## src/rtl/cdc_handshake_tx_if.sv

```systemverilog
// Bus bundle for the source-domain end of a toggle req/ack crossing.
// master: the transmitter block (drives src_ready and the xfer_* outputs).
// slave : the surrounding logic (local source, far-domain ack, error clear).
interface cdc_handshake_tx_if #(
  parameter int WIDTH = 32
);
  logic             src_valid;
  logic [WIDTH-1:0] src_data;
  logic             src_ready;
  logic [WIDTH-1:0] xfer_data;
  logic             xfer_req;
  logic             xfer_ack;
  logic             xfer_done;
  logic             err_clr;
  logic             timeout_err;
  logic [15:0]      xfer_count;

  modport master (
    input  src_valid,
    input  src_data,
    input  xfer_ack,
    input  err_clr,
    output src_ready,
    output xfer_data,
    output xfer_req,
    output xfer_done,
    output timeout_err,
    output xfer_count
  );

  modport slave (
    output src_valid,
    output src_data,
    output xfer_ack,
    output err_clr,
    input  src_ready,
    input  xfer_data,
    input  xfer_req,
    input  xfer_done,
    input  timeout_err,
    input  xfer_count
  );
endinterface

```

## src/rtl/cdc_handshake_tx.sv

```systemverilog
// Source-domain end of a toggle req/ack handshake. A word accepted from the
// local valid/ready source is parked on xfer_data, announced by toggling
// xfer_req, and released when the synchronised xfer_ack toggle matches the
// request phase. Every output comes straight from a flop so the far domain
// never sees a glitch on the quasi-static data or the request toggle.
module cdc_handshake_tx #(
  parameter int WIDTH       = 32,
  parameter int SYNC_STAGES = 2,
  parameter int TIMEOUT     = 1024
) (
  input logic                i_clk,
  input logic                i_rst_n,
  cdc_handshake_tx_if.master bus
);

  // Synchroniser depth is held to the legal 2..4 range so a bad override
  // still yields a working crossing instead of an unsynchronised ack.
  localparam int SYNC_N = (SYNC_STAGES < 2) ? 2 :
                          ((SYNC_STAGES > 4) ? 4 : SYNC_STAGES);

  // Timer must be able to hold TIMEOUT itself, since it saturates there.
  localparam int              TMR_W   = (TIMEOUT < 1) ? 1 : $clog2(TIMEOUT + 1);
  localparam logic [TMR_W-1:0] TMR_SAT = TMR_W'(TIMEOUT);
  localparam logic [TMR_W-1:0] TMR_SET = (TIMEOUT < 1) ? '0 : TMR_W'(TIMEOUT - 1);
  localparam bit              TMO_EN  = (TIMEOUT > 0);

  typedef enum logic {
    IDLE     = 1'b0,
    WAIT_ACK = 1'b1
  } state_t;

  state_t           r_state;
  logic             r_src_ready;
  logic [WIDTH-1:0] r_xfer_data;
  logic             r_xfer_req;
  logic             r_xfer_done;
  logic             r_timeout_err;
  logic [15:0]      r_xfer_count;
  logic [TMR_W-1:0] r_timer;
  logic [SYNC_N-1:0] r_ack_sync;

  logic w_ack_s;
  logic w_ack_match;
  logic w_accept;

  // Ack synchroniser: shift the asynchronous toggle through SYNC_N flops.
  always_ff @(posedge i_clk or negedge i_rst_n) begin
    if (!i_rst_n) begin
      r_ack_sync <= '0;
    end else begin
      r_ack_sync <= {r_ack_sync[SYNC_N-2:0], bus.xfer_ack};
    end
  end

  assign w_ack_s     = r_ack_sync[SYNC_N-1];
  // Phases equal means the receiver has consumed the outstanding word.
  assign w_ack_match = (w_ack_s == r_xfer_req);
  assign w_accept    = r_src_ready & bus.src_valid;

  // Handshake FSM with all outputs registered; timeout set is written last so
  // it overrides a coincident err_clr.
  always_ff @(posedge i_clk or negedge i_rst_n) begin
    if (!i_rst_n) begin
      r_state       <= IDLE;
      r_src_ready   <= 1'b0;
      r_xfer_data   <= '0;
      r_xfer_req    <= 1'b0;
      r_xfer_done   <= 1'b0;
      r_timeout_err <= 1'b0;
      r_xfer_count  <= 16'd0;
      r_timer       <= '0;
    end else begin
      r_xfer_done <= 1'b0;
      if (bus.err_clr) begin
        r_timeout_err <= 1'b0;
      end
      case (r_state)
        IDLE: begin
          // A stray ack toggle here is ignored: only an accept moves state.
          if (w_accept) begin
            r_xfer_data <= bus.src_data;
            r_xfer_req  <= ~r_xfer_req;
            r_src_ready <= 1'b0;
            r_timer     <= '0;
            r_state     <= WAIT_ACK;
          end else begin
            r_src_ready <= 1'b1;
          end
        end
        WAIT_ACK: begin
          if (w_ack_match) begin
            r_state      <= IDLE;
            r_src_ready  <= 1'b1;
            r_xfer_done  <= 1'b1;
            r_xfer_count <= r_xfer_count + 16'd1;
          end else begin
            if (r_timer != TMR_SAT) begin
              r_timer <= r_timer + 1'b1;
            end
            if (TMO_EN && (r_timer == TMR_SET)) begin
              r_timeout_err <= 1'b1;
            end
          end
        end
        default: begin
          r_state <= IDLE;
        end
      endcase
    end
  end

  assign bus.src_ready   = r_src_ready;
  assign bus.xfer_data   = r_xfer_data;
  assign bus.xfer_req    = r_xfer_req;
  assign bus.xfer_done   = r_xfer_done;
  assign bus.timeout_err = r_timeout_err;
  assign bus.xfer_count  = r_xfer_count;

endmodule

```

## src/flat_wrapper.sv

```systemverilog
// flat-port wrapper written by rule: the top's interface ports become plain ports
module cdc_handshake_tx_flat 
#(
  parameter int WIDTH       = 32,
  parameter int SYNC_STAGES = 2,
  parameter int TIMEOUT     = 1024
)
  (i_clk, i_rst_n, bus_src_valid, bus_src_data, bus_xfer_ack, bus_err_clr, bus_src_ready, bus_xfer_data, bus_xfer_req, bus_xfer_done, bus_timeout_err, bus_xfer_count);
  cdc_handshake_tx_if #(.WIDTH(WIDTH)) bus_i ();
  input logic i_clk;
  input logic i_rst_n;
  input wire logic [$bits(bus_i.src_valid)-1:0] bus_src_valid;
  input wire logic [$bits(bus_i.src_data)-1:0] bus_src_data;
  input wire logic [$bits(bus_i.xfer_ack)-1:0] bus_xfer_ack;
  input wire logic [$bits(bus_i.err_clr)-1:0] bus_err_clr;
  output wire logic [$bits(bus_i.src_ready)-1:0] bus_src_ready;
  output wire logic [$bits(bus_i.xfer_data)-1:0] bus_xfer_data;
  output wire logic [$bits(bus_i.xfer_req)-1:0] bus_xfer_req;
  output wire logic [$bits(bus_i.xfer_done)-1:0] bus_xfer_done;
  output wire logic [$bits(bus_i.timeout_err)-1:0] bus_timeout_err;
  output wire logic [$bits(bus_i.xfer_count)-1:0] bus_xfer_count;
  assign bus_i.src_valid = bus_src_valid;
  assign bus_i.src_data = bus_src_data;
  assign bus_i.xfer_ack = bus_xfer_ack;
  assign bus_i.err_clr = bus_err_clr;
  assign bus_src_ready = bus_i.src_ready;
  assign bus_xfer_data = bus_i.xfer_data;
  assign bus_xfer_req = bus_i.xfer_req;
  assign bus_xfer_done = bus_i.xfer_done;
  assign bus_timeout_err = bus_i.timeout_err;
  assign bus_xfer_count = bus_i.xfer_count;
  cdc_handshake_tx #(.WIDTH(WIDTH), .SYNC_STAGES(SYNC_STAGES), .TIMEOUT(TIMEOUT)) u_core (.i_clk(i_clk), .i_rst_n(i_rst_n), .bus(bus_i));
endmodule
```

## config.mk

```make
export PLATFORM = ihp-sg13g2
export DESIGN_NAME = cdc_handshake_tx_flat
export DESIGN_NICKNAME = d
export VERILOG_FILES = /design/src/rtl/cdc_handshake_tx_if.sv /design/src/rtl/cdc_handshake_tx.sv /design/src/flat_wrapper.sv
export SDC_FILE = /design/constraint.sdc
export NUM_CORES = 1
export LEC_CHECK = 0
export ABC_CLOCK_PERIOD_IN_PS = 1200
export CORE_MARGIN = 17
export CORE_UTILIZATION = 55
export DETAILED_ROUTE_END_ITERATION = 8
export DONT_BUFFER_PORTS = 1
export PLACE_DENSITY = 0.79
export SLEW_MARGIN = 15
export SYNTH_ARGS = -nofsm -noshare
export SYNTH_HDL_FRONTEND = slang
export SYNTH_SLANG_ARGS = --single-unit
```

## constraint.sdc

```tcl
create_clock -name i_clk -period 1.2 [get_ports i_clk]
set_input_delay 0.12 -clock i_clk [delete_from_list [all_inputs] [get_ports i_clk]]
set_output_delay 0.12 -clock i_clk [all_outputs]
set_load 0.05 [all_outputs]
```

==> flow_summary.rst, run 1 <==
.. list-table::
   :header-rows: 1

   * - Metric
     - Value
   * - Result of the run
     - complete, but fails checks
   * - Violated checks
     - hold timing, fanout limit
   * - Number of DRC markers after the initial detailed-route iteration
     - 184
   * - Cell Area, Synth
     - 4900 um^2
   * - Routability cong.
     - 0.543
   * - TritonCTS sink count
     - 66
   * - Cts repair resizes
     - 0
   * - Count of filler cells inserted in the layout
     - 336
   * - Cell family contributing the most delay on the critical path
     - buffers and inverters
   * - Setup crit end kind
     - register
   * - HPWL after DPL
     - 6230 um
   * - Initial DRT Pass Iterations
     - 5
   * - Final Util
     - a little under three quarters
   * - Warning count from the yosys run
     - 1
   * - Largest net degree at the start of global routing
     - 67
   * - CP arrival
     - between 1 and 1.5 ns
   * - Area growth, synth to finish
     - 24.1%
   * - Final worst setup slack
     - 0.0832 ns
   * - Mapped Cells
     - 200
   * - Total count of max-transition violations in the final report
     - 0
   * - Number of buffers inserted by port buffering
     - 0
   * - Starting Density
     - 57.4%
   * - Wire length of the first global-routing pass
     - 13700 um
   * - Internal power
     - 5.64 mW
   * - R2R setup slack
     - 0.08 ns
   * - Register bit count reported by yosys
     - 66
   * - Setup repair after global routing missed its margin
     - false
   * - Drt wl/cell
     - 31.9 um
   * - Multi-input gate area
     - ~1600 um^2
   * - Max stage delay cell, worst path
     - dfrbpq_1
   * - Reg clk slew, reported paths
     - 0.03 ns
   * - Leakage
     - 205 nW
   * - Final total power
     - 8.16 mW
   * - Number of unique standard cell types used by synthesis
     - 23
   * - Class of the most critical setup path
     - reg2reg
   * - Fin Setup TNS
     - 0 ns
   * - Drt via density
     - between 6 and 7
   * - Site row count
     - 24
   * - Antenna-violating nets left
     - 0
   * - Register cell area after layout
     - 3230 um^2
   * - Portion of total power attributed to combinational logic
     - between 10% and 20%
   * - Number of buffers created by CTS
     - 17
   * - Core Box Area
     - 8530 um^2
   * - Placed Cells
     - 219
   * - Reg2Reg Launch Point
     - u_core.r_state
   * - Number of global-route vias before repair
     - 1859
   * - Clock power share
     - 20.3%
   * - GRT overflow
     - 0
   * - Element type at the critical path start
     - register
   * - Die width
     - 128 um
   * - # DRC
     - 0
   * - Cell area power density
     - 1340 nW/um^2
   * - Critical path startpoint
     - u_core.r_state
   * - Count of final setup violators
     - 0
   * - Count of endpoints failing hold in the final timing report
     - 66
   * - Number of non-filler instances in the completed layout
     - 286
   * - Via count of the routed design
     - 1767
   * - # IOs
     - a little under 90
   * - Highest achievable clock rate
     - 895 MHz
   * - RR Endpoint
     - u_core.bus.xfer_data[11]
   * - Max-fanout violation count
     - 1
   * - End of the critical path
     - u_core.bus.xfer_data[11]
   * - Maximum level of the CTS H-tree
     - 4
   * - Crit path time final
     - 1.12 ns
   * - Worst hold-check path type
     - in2async
   * - Cell at the root of the clock tree
     - buf_4
   * - Worst path max stage delay
     - 0.24 ns
   * - Number of tap cells added at floorplan
     - 0
   * - Overall die height
     - about 130 um
   * - Antenna diodes
     - 0
   * - Syn avg cell area
     - 24.5 um^2
   * - Register area share after synthesis
     - 66.0%
   * - Depth of the most critical reg-to-reg path
     - 4
   * - Post-route cell area
     - 6080 um^2
   * - Maximum clock skew at final layout
     - 0.00624 ns
   * - Antenna violations before repair
     - 0
   * - Count of buffer and inverter cells on the critical path
     - 2
   * - Total net switching power
     - 2.52 mW
   * - Worst setup slack before clock tree synthesis
     - 0.0248 ns
   * - Part of the cycle the worst path needs
     - 93.1%
   * - Switching power as a share of total power
     - 30.9%
   * - Die Outline Area
     - between 15000 and 20000 um^2
   * - CP Depth
     - 4
   * - CTS tree
     - done
   * - All-layer global routing usage
     - 8.08%
   * - Placement-stage cell area
     - 5040 um^2
   * - Net total in the final layout
     - between 300 and 400
   * - Sequential fraction of design power
     - between 60 and 70%
   * - Worst IR Drop VDD
     - 13800 uV
   * - Mapped Nets
     - 237
   * - Fraction of layout cells with a size suffix above 1
     - under 10%
   * - Largest fanout on the critical path
     - 8
   * - Worst hold slack
     - -0.109 ns
   * - Remaining max-slew budget at the tightest pin
     - 87.7%
   * - Pin slew with the least headroom to its limit
     - approximately 0.31 ns
   * - Post-Route WL
     - 9130 um
   * - Number of maximum-capacitance violations
     - 0
   * - Hold buffer count at cts
     - 34
   * - Max clock buf depth
     - 2
   * - Worst skew pair latency
     - 0.33 ns
   * - Critical Path RT
     - 1.41 ns
   * - Cells along the critical path
     - or2_1 -> buf_4 -> buf_2 -> mux2_1
worst register-to-register path: cells and delay by family (launching register included):
kind | cells | stage delay [ns]
multiplexers | 1 | 0.19
flip-flops | 1 | 0.24
buffers and inverters | 2 | 0.33
AND/OR/NAND/NOR | 1 | 0.22
cell usage in the layout, fill, tap and decap left out:
master / count
nor3_2: 1
nor4_2: 1
nand2b_1: 1
nor3_1: 2
nand2_1: 12
o21ai_1: 5
nand3_1: 10
nor2_1: 12
and3_1: 1
xor2_1: 8
xnor2_1: 18
buf_4: 3
buf_1: 23
nor2_2: 1
nor4_1: 4
inv_1: 18
dlygate4sd3_1: 34
or2_1: 2
and2_1: 1
buf_2: 1
mux2_1: 33
buf_8: 16
or3_1: 1
and4_1: 3
nand4_1: 8
a21oi_1: 1
dfrbpq_1: 66
registers in the layout (all words and copies together) (netlist names):
register / count
u_core.bus.xfer_data: 32
u_core.bus.xfer_count: 16
u_core.r_timer: 11
u_core.r_ack_sync: 2
u_core.bus.src_ready: 1
u_core.bus.timeout_err: 1
u_core.bus.xfer_done: 1
u_core.bus.xfer_req: 1
u_core.r_state: 1
worst min path at each step:
| stage | to | cells past startpoint | start |
|---|---|---|---|
| floorplan | u_core.r_ack_sync[0] | 0 | bus_xfer_ack |
| global placement | u_core.r_ack_sync[0] | 0 | bus_xfer_ack |
| detailed placement | u_core.r_ack_sync[0] | 0 | bus_xfer_ack |
| CTS | u_core.bus.xfer_data[10] | 0 | i_rst_n |
| global route | u_core.bus.xfer_data[10] | 0 | i_rst_n |
| finish | u_core.bus.xfer_data[6] | 0 | i_rst_n |
cells in the mapped netlist:
master,number,area (um^2)
nand2b_1,1,9.07
nand2_1,12,87.1
nor3_2,1,16.3
nand3_1,10,90.7
and3_1,1,12.7
a21oi_1,1,9.07
xor2_1,8,116
o21ai_1,5,45.4
and4_1,3,43.5
nor4_2,1,21.8
or2_1,2,18.1
nand4_1,8,87.1
and2_1,1,9.07
buf_2,5,45.4
mux2_1,33,599
nor4_1,4,43.5
nor2_2,1,10.9
nor3_1,2,18.1
nor2_1,12,87.1
inv_1,4,21.8
dfrbpq_1,66,3230
xnor2_1,18,261
or3_1,1,12.7
layer usage:
layer | wire, um | up-vias | global-route usage, %
Metal4 | 190 | 0 | 0.173
Metal3 | 3860 | 35 | 11.8
Metal2 | 5070 | 817 | 21.5
Metal5 | 0 | - | 0
Metal1 | - | 915 | -
area by class of cell:
class,instances,share of cell area (%)
timing repair buffer,60,12.5
inverter,4,0.358
clock inverter,14,1.25
clock buffer,17,6.44
multi-input combinational,125,26.3
sequential,66,53.2
cells by family after synthesis:
logic type	share of synthesized area (%)
XOR/XNOR	7.70
flip-flops	66.0
AO/OA/AOI/OAI	1.11
buffers and inverters	1.37
AND/OR/NAND/NOR	11.6
multiplexers	12.2
what timing repair did:
item | 4_1_cts | 5_1_grt
setup endpoints to repair | 0 | 2
hold endpoints to repair | 100 | 66
setup buffers | 0 | 2
power groups by stage:
stage                     Combinational [mW]  Clock, mW  Sequential [mW]
final                                   1.25       1.65             5.25
after global routing                    1.35       1.79             5.33
after CTS                               1.23       1.68             5.26
after detailed placement                1.18          0             5.26
after global placement                  1.10          0             5.27
after floorplan                        0.736          0             5.33
Power figures use the tool's default switching activity.
==> run 2, diff against run 1 <==
--- a/config.mk
+++ b/config.mk
@@ -5,6 +5,7 @@
 export SDC_FILE = /design/constraint.sdc
 export NUM_CORES = 1
 export LEC_CHECK = 0
+export ABC_AREA = 1
 export ABC_CLOCK_PERIOD_IN_PS = 1200
 export CORE_MARGIN = 17
 export CORE_UTILIZATION = 55
==> flow_summary.rst, run 2 <==
.. list-table::
   :header-rows: 1

   * - Metric
     - Value
   * - Number of maximum-capacitance violations
     - 0
   * - TritonCTS sink count
     - 66
   * - GRT overflow
     - 0
   * - Highest achievable clock rate
     - slightly below 800 MHz
   * - HPWL after DPL
     - 5920 um
   * - Sequential fraction of design power
     - between 60% and 70%
   * - Cell family contributing the most delay on the critical path
     - simple AND/OR/NAND/NOR gates
   * - Switching power as a share of total power
     - 31.1%
   * - Placement-stage cell area
     - around 5000 um^2
   * - Final worst setup slack
     - -0.0693 ns
   * - Crit path time final
     - 1.27 ns
   * - Worst hold-check path type
     - in2async
   * - Maximum level of the CTS H-tree
     - 4
   * - Number of buffers inserted by port buffering
     - 0
   * - Number of buffers created by CTS
     - 17
   * - Most frequent cells in the layout
     - dfrbpq_1, buf_1, dlygate4sd3_1
   * - Largest net degree at the start of global routing
     - between 60 and 70
   * - Count of filler cells inserted in the layout
     - 326
   * - Die Outline Area
     - 16400 um^2
   * - Reg2Reg Launch Point
     - u_core.bus.xfer_count[1]
   * - Max stage delay cell, worst path
     - dfrbpq_2
   * - Element type at the critical path start
     - register
   * - Register cell area after layout
     - 3250 um^2
   * - Worst path max stage delay
     - 0.19 ns
   * - All-layer global routing usage
     - 8.23%
   * - Cells along the critical path
     - nand2_2 -> nor3_2 -> nand4_1 -> nor3_2 -> nand3_1 -> nor3_2 -> nand3_1 -> xnor2_1
   * - Max clock buf depth
     - 2
   * - Number of unique standard cell types used by synthesis
     - 22
   * - Fraction of layout cells with a size suffix above 1
     - 15.2%
   * - Leakage
     - 191 nW
   * - Count of endpoints failing hold in the final timing report
     - 66
   * - Syn avg cell area
     - 22.6 um^2
   * - Reg clk slew, reported paths
     - 0.03 ns
   * - Antenna diodes
     - 0
   * - Total count of max-transition violations in the final report
     - 0
   * - Area growth, synth to finish
     - 29.2%
   * - Setup crit end kind
     - register
   * - # DRC
     - 0
   * - Maximum clock skew at final layout
     - 0.00397 ns
   * - Largest fanout on the critical path
     - 4
   * - Register bit count reported by yosys
     - 66
   * - Starting Density
     - ~57%
   * - CTS tree
     - done
   * - Class of the most critical setup path
     - reg2reg
   * - Most frequent cell on the critical path
     - nor3_2
   * - Count of buffer and inverter cells on the critical path
     - 0
   * - Portion of total power attributed to combinational logic
     - between 15 and 20%
   * - Cell at the root of the clock tree
     - buf_4
   * - RR Endpoint
     - u_core.bus.xfer_count[15]
   * - Number of global-route vias before repair
     - 1954
   * - Initial DRT Pass Iterations
     - 4
   * - # IOs
     - 89
   * - Main synth FF type
     - dfrbpq_1
   * - Worst IR Drop VDD
     - 10000 uV
   * - Antenna-violating nets left
     - 0
   * - Mapped Cells
     - around 210
   * - Max-fanout violation count
     - 1
   * - Most frequent standard cell in the layout excluding fill and tap cells
     - dfrbpq_1
   * - Remaining max-slew budget at the tightest pin
     - between 80% and 90%
   * - Warning count from the yosys run
     - 1
   * - CP arrival
     - 1.47 ns
   * - Result of the run
     - complete, but fails checks
   * - Internal power
     - around 5.8 mW
   * - Cell type with the largest total area after synthesis
     - dfrbpq_1
   * - Number of tap cells added at floorplan
     - 0
   * - Mapped Nets
     - 251
   * - Post-route cell area
     - about 6300 um^2
   * - Violated checks
     - hold timing, fanout limit, setup timing
   * - Routability cong.
     - 0.500
   * - Final total power
     - 8.38 mW
   * - Pin slew with the least headroom to its limit
     - between 0.2 and 0.3 ns
   * - Total net switching power
     - 2.61 mW
   * - Clock power share
     - 19.8%
   * - Cell area power density
     - 1340 nW/um^2
   * - Register area share after synthesis
     - 66.7%
   * - Worst skew pair latency
     - about 0.33 ns
   * - Die width
     - 128 um
   * - Worst hold slack
     - -0.106 ns
   * - Drt wl/cell
     - 29.6 um
   * - Multi-input gate area
     - 1490 um^2
   * - Final Util
     - 74.1%
   * - Cell Area, Synth
     - around 4800 um^2
   * - Drt via density
     - approximately 5.8
   * - Via count of the routed design
     - 1873
   * - Depth of the most critical reg-to-reg path
     - 8
   * - Post-Route WL
     - 9570 um
   * - Number of DRC markers after the initial detailed-route iteration
     - 94
   * - Part of the cycle the worst path needs
     - 106%
   * - Number of flip-flops under the largest register name
     - 32
   * - Top cell types by occurrence after synthesis
     - dfrbpq_1, mux2_1, inv_1
   * - Overall die height
     - 128 um
   * - Core Box Area
     - 8450 um^2
   * - Count of final setup violators
     - 4
   * - Hold buffer count at cts
     - 34
   * - R2R setup slack
     - -0.07 ns
   * - Wire length of the first global-routing pass
     - 14000 um
   * - Most used standard cell by instance count after synthesis
     - dfrbpq_1
   * - Critical Path RT
     - ~1.4 ns
   * - Cells taking the most area after synthesis
     - dfrbpq_1, mux2_1, nand2_1, xnor2_1, inv_1
   * - Net total in the final layout
     - around 350
   * - Area fraction of the dominant cell type after synthesis
     - 66.7%
   * - Setup repair after global routing missed its margin
     - true
   * - Antenna violations before repair
     - 0
   * - Site row count
     - 24
## run 2: metrics by stage
stage               cells  worst slack, ns  TNS (ns)  hold WS (ns)
finish                323          -0.0693    -0.202        -0.106
global route          323           -0.162     -1.01        -0.124
CTS                   319          -0.0404    -0.105       -0.0966
detailed placement    247          -0.0541    -0.162         0.152
global placement      247           0.0254         0         0.152
floorplan             214           -0.202    -0.751         0.152
## run 2: layout make-up
class	instances	share of cell area [%]
flip-flops and latches	66	51.9
multi-input cells	121	23.7
inverters	23	2.12
clock inverters	14	1.22
clock buffers	17	6.26
repair buffers	82	14.8
## run 2: worst max path at each step
stage	cells past startpoint	end	start	slack (ns)
CTS	8	u_core.bus.xfer_count[15]	u_core.bus.xfer_count[1]	-0.04
global route	8	u_core.bus.xfer_count[15]	u_core.bus.xfer_count[1]	-0.16
global placement	6	u_core.bus.xfer_data[28]	u_core.r_state	0.03
finish	8	u_core.bus.xfer_count[15]	u_core.bus.xfer_count[1]	-0.07
detailed placement	8	u_core.bus.xfer_count[15]	u_core.bus.xfer_count[2]	-0.05
floorplan	8	u_core.bus.xfer_count[15]	u_core.bus.xfer_count[1]	-0.20
## run 2: repair_timing
item / 4_1_cts / 5_1_grt
endpoints found under the hold margin: 100 / 66
cloned: 0 / 0
gates resized for setup: 3 / 15
setup buffers: 7 / 7
endpoints found under the setup margin: 5 / 30
pin swaps: 0 / 5
## run 2: cell families after synthesis
| group | synth area share (%) |
|---|---|
| buf+inv | 3.33 |
| xor+xnor | 3.89 |
| compound gates | 2.96 |
| mux | 12.0 |
| simple gates | 11.1 |
| flops | 66.7 |
## run 2: metal layers
metal	routed length (um)	up-vias	share of wire, %	track usage (%)
Metal5	5	-	0.052	0
Metal4	61	2	0.64	0
Metal3	3550	16	37	11.1
Metal2	5950	884	62	23.3
Metal1	-	971	-	-
## run 2: worst register-to-register path, stage delays in order, from the launching register on
cell and delay, ns:
dfrbpq_2 0.19, nand2_2 0.06, nor3_2 0.10, nand4_1 0.17, nor3_2 0.11, nand3_1 0.14
nor3_2 0.15, nand3_1 0.12, xnor2_1 0.11
## run 2: power groups by stage
stage | clock (mW) | combinational, mW | sequential [mW]
6_report | 1.66 | 1.45 | 5.27
5_1_grt | 1.80 | 1.57 | 5.33
4_1_cts | 1.69 | 1.37 | 5.26
3_5_place_dp | 0 | 1.26 | 5.28
3_3_place_gp | 0 | 1.24 | 5.27
2_1_floorplan | 0 | 0.766 | 5.38
==> run 3, diff against run 2 <==
--- a/config.mk
+++ b/config.mk
@@ -12,6 +12,7 @@
 export DETAILED_ROUTE_END_ITERATION = 8
 export DONT_BUFFER_PORTS = 1
 export PLACE_DENSITY = 0.79
+export SKIP_LAST_GASP = 1
 export SLEW_MARGIN = 15
 export SYNTH_ARGS = -nofsm -noshare
 export SYNTH_HDL_FRONTEND = slang
==> flow_summary.rst, run 3 (synthesis gave the netlist of run 2 again) <==
.. list-table::
   :header-rows: 1

   * - Metric
     - Value
   * - Largest net degree at the start of global routing
     - 67
   * - Setup repair after global routing missed its margin
     - true
   * - Metal3 Use GR
     - 11.1%
   * - Count of final setup violators
     - 4
   * - Cell at the root of the clock tree
     - buf_4
   * - R2R setup slack
     - -0.07 ns
   * - Placed Cells
     - 247
   * - Reg clk slew, reported paths
     - 0.03 ns
   * - Count of filler cells inserted in the layout
     - 326
   * - Site row count
     - 24
   * - Register cell area after layout
     - about 3200 um^2
   * - Multi-input gate area
     - 1490 um^2
   * - Maximum clock skew at final layout
     - 0.00397 ns
   * - Area growth, synth to finish
     - 29.2%
   * - Largest fanout on the critical path
     - 4
   * - # IOs
     - ~90
   * - Worst hold-check path type
     - in2async
   * - CP Depth
     - 8
   * - Max-fanout violation count
     - 1
   * - Via count of the routed design
     - approximately 1900
   * - Worst skew pair latency
     - 0.33 ns
   * - Fraction of layout cells with a size suffix above 1
     - 15.2%
   * - Leakage
     - 191 nW
   * - Most frequent cell on the critical path
     - nor3_2
   * - CP arrival
     - 1.47 ns
   * - Net total in the final layout
     - 348
   * - Setup crit end kind
     - register
   * - Worst hold slack
     - -0.106 ns
   * - Number of maximum-capacitance violations
     - 0
   * - Cell area power density
     - 1340 nW/um^2
   * - Part of the cycle the worst path needs
     - 106%
   * - Number of global-route vias before repair
     - slightly below 2000
   * - Final worst setup slack
     - -0.0693 ns
   * - Core Box Area
     - ~8400 um^2
   * - Starting Density
     - around 57%
   * - Antenna diodes
     - 0
   * - Remaining max-slew budget at the tightest pin
     - 88.6%
   * - Drt wl/cell
     - 29.6 um
   * - Initial DRT Pass Iterations
     - 4
   * - Total count of max-transition violations in the final report
     - 0
   * - CTS tree
     - done
   * - Cell family contributing the most delay on the critical path
     - simple AND/OR/NAND/NOR gates
   * - Routability cong.
     - between 0.4 and 0.5
   * - Element type at the critical path start
     - register
   * - Post-Route WL
     - 9570 um
   * - GRT Max-Usage Layer
     - Metal2
   * - Result of the run
     - complete, but fails checks
   * - Post-route cell area
     - 6260 um^2
   * - Max clock buf depth
     - 2
   * - Overall die height
     - 128 um
   * - Worst IR Drop VDD
     - 10000 uV
   * - Drt via density
     - between 5 and 6
   * - TritonCTS sink count
     - 66
   * - Most frequent cells in the layout
     - dfrbpq_1, buf_1, dlygate4sd3_1
   * - Number of buffers created by CTS
     - 17
   * - Most frequent standard cell in the layout excluding fill and tap cells
     - dfrbpq_1
   * - Maximum level of the CTS H-tree
     - 4
   * - Depth of the most critical reg-to-reg path
     - 8
   * - Count of buffer and inverter cells on the critical path
     - 0
   * - Count of endpoints failing hold in the final timing report
     - 66
   * - Number of buffers inserted by port buffering
     - 0
   * - Reg2Reg Launch Point
     - u_core.bus.xfer_count[1]
   * - HPWL after DPL
     - ~6000 um
   * - Metal4 usage in global routing
     - 0%
   * - Wire length of the first global-routing pass
     - 14000 um
   * - GRT overflow
     - 0
   * - Class of the most critical setup path
     - reg2reg
   * - Metal2 Use GR
     - 23.3%
   * - Die Outline Area
     - 16400 um^2
   * - Die width
     - 128 um
   * - Placement-stage cell area
     - just over 5000 um^2
   * - Highest achievable clock rate
     - 788 MHz
   * - Max stage delay cell, worst path
     - dfrbpq_2
   * - Antenna violations before repair
     - 0
   * - Number of DRC markers after the initial detailed-route iteration
     - 91
   * - Cells along the critical path
     - nand2_2 -> nor3_2 -> nand4_1 -> nor3_2 -> nand3_1 -> nor3_2 -> nand3_1 -> xnor2_1
   * - Hold buffer count at cts
     - 34
   * - Number of flip-flops under the largest register name
     - 32
   * - All-layer global routing usage
     - roughly 8.2%
   * - Antenna-violating nets left
     - 0
   * - Crit path time final
     - 1.27 ns
   * - Number of tap cells added at floorplan
     - 0
   * - Critical Path RT
     - 1.40 ns
   * - Worst path max stage delay
     - around 0.19 ns
   * - Number of non-filler instances in the completed layout
     - 323
   * - Violated checks
     - hold timing, fanout limit, setup timing
   * - Pin slew with the least headroom to its limit
     - 0.286 ns
   * - # DRC
     - 0
   * - RR Endpoint
     - u_core.bus.xfer_count[15]
-- run 3: final cells by class --
type                       count  share of cell area, %
clock buffer                  17                   6.26
clock inverter                14                   1.22
inverter                      23                   2.12
multi-input combinational    121                   23.7
sequential                    66                   51.9
timing repair buffer          82                   14.8
-- run 3: what timing repair did --
item                                    CTS  global route
pin swaps                                 0             5
cloned                                    0             0
endpoints found under the hold margin   100            66
endpoints found under the setup margin    5            30
setup buffers                             7             7
resized for setup                         3            15
-- run 3: how the worst max path moves through the flow --
stage | to | startpoint
6_report | u_core.bus.xfer_count[15] | u_core.bus.xfer_count[1]
5_1_grt | u_core.bus.xfer_count[15] | u_core.bus.xfer_count[1]
4_1_cts | u_core.bus.xfer_count[15] | u_core.bus.xfer_count[1]
3_5_place_dp | u_core.bus.xfer_count[15] | u_core.bus.xfer_count[2]
3_3_place_gp | u_core.bus.xfer_data[28] | u_core.r_state
2_1_floorplan | u_core.bus.xfer_count[15] | u_core.bus.xfer_count[1]
-- run 3: power breakdown --
part	internal, mW	total, mW	switching (mW)
logic	0.711	1.45	0.738
registers	4.02	5.27	1.25
clock network	1.04	1.66	0.627
total	5.77	8.38	2.61
-- run 3: through the flow --
step                      setup WS [ns]  util [%]  setup TNS [ns]  total power, mW
after floorplan                  -0.202         -          -0.751             6.15
after CTS                       -0.0404      73.2          -0.105             8.32
final                           -0.0693      74.1          -0.202             8.38
after global placement           0.0254      60.4               0             6.51
after global routing             -0.162      74.1           -1.01             8.69
after detailed placement        -0.0541      60.4          -0.162             6.55
-- run 3: layer usage --
| metal | up-vias | wire length [um] |
|---|---|---|
| Metal5 | - | 5 |
| Metal4 | 2 | 61 |
| Metal3 | 16 | 3550 |
| Metal2 | 884 | 5950 |
| Metal1 | 971 | - |
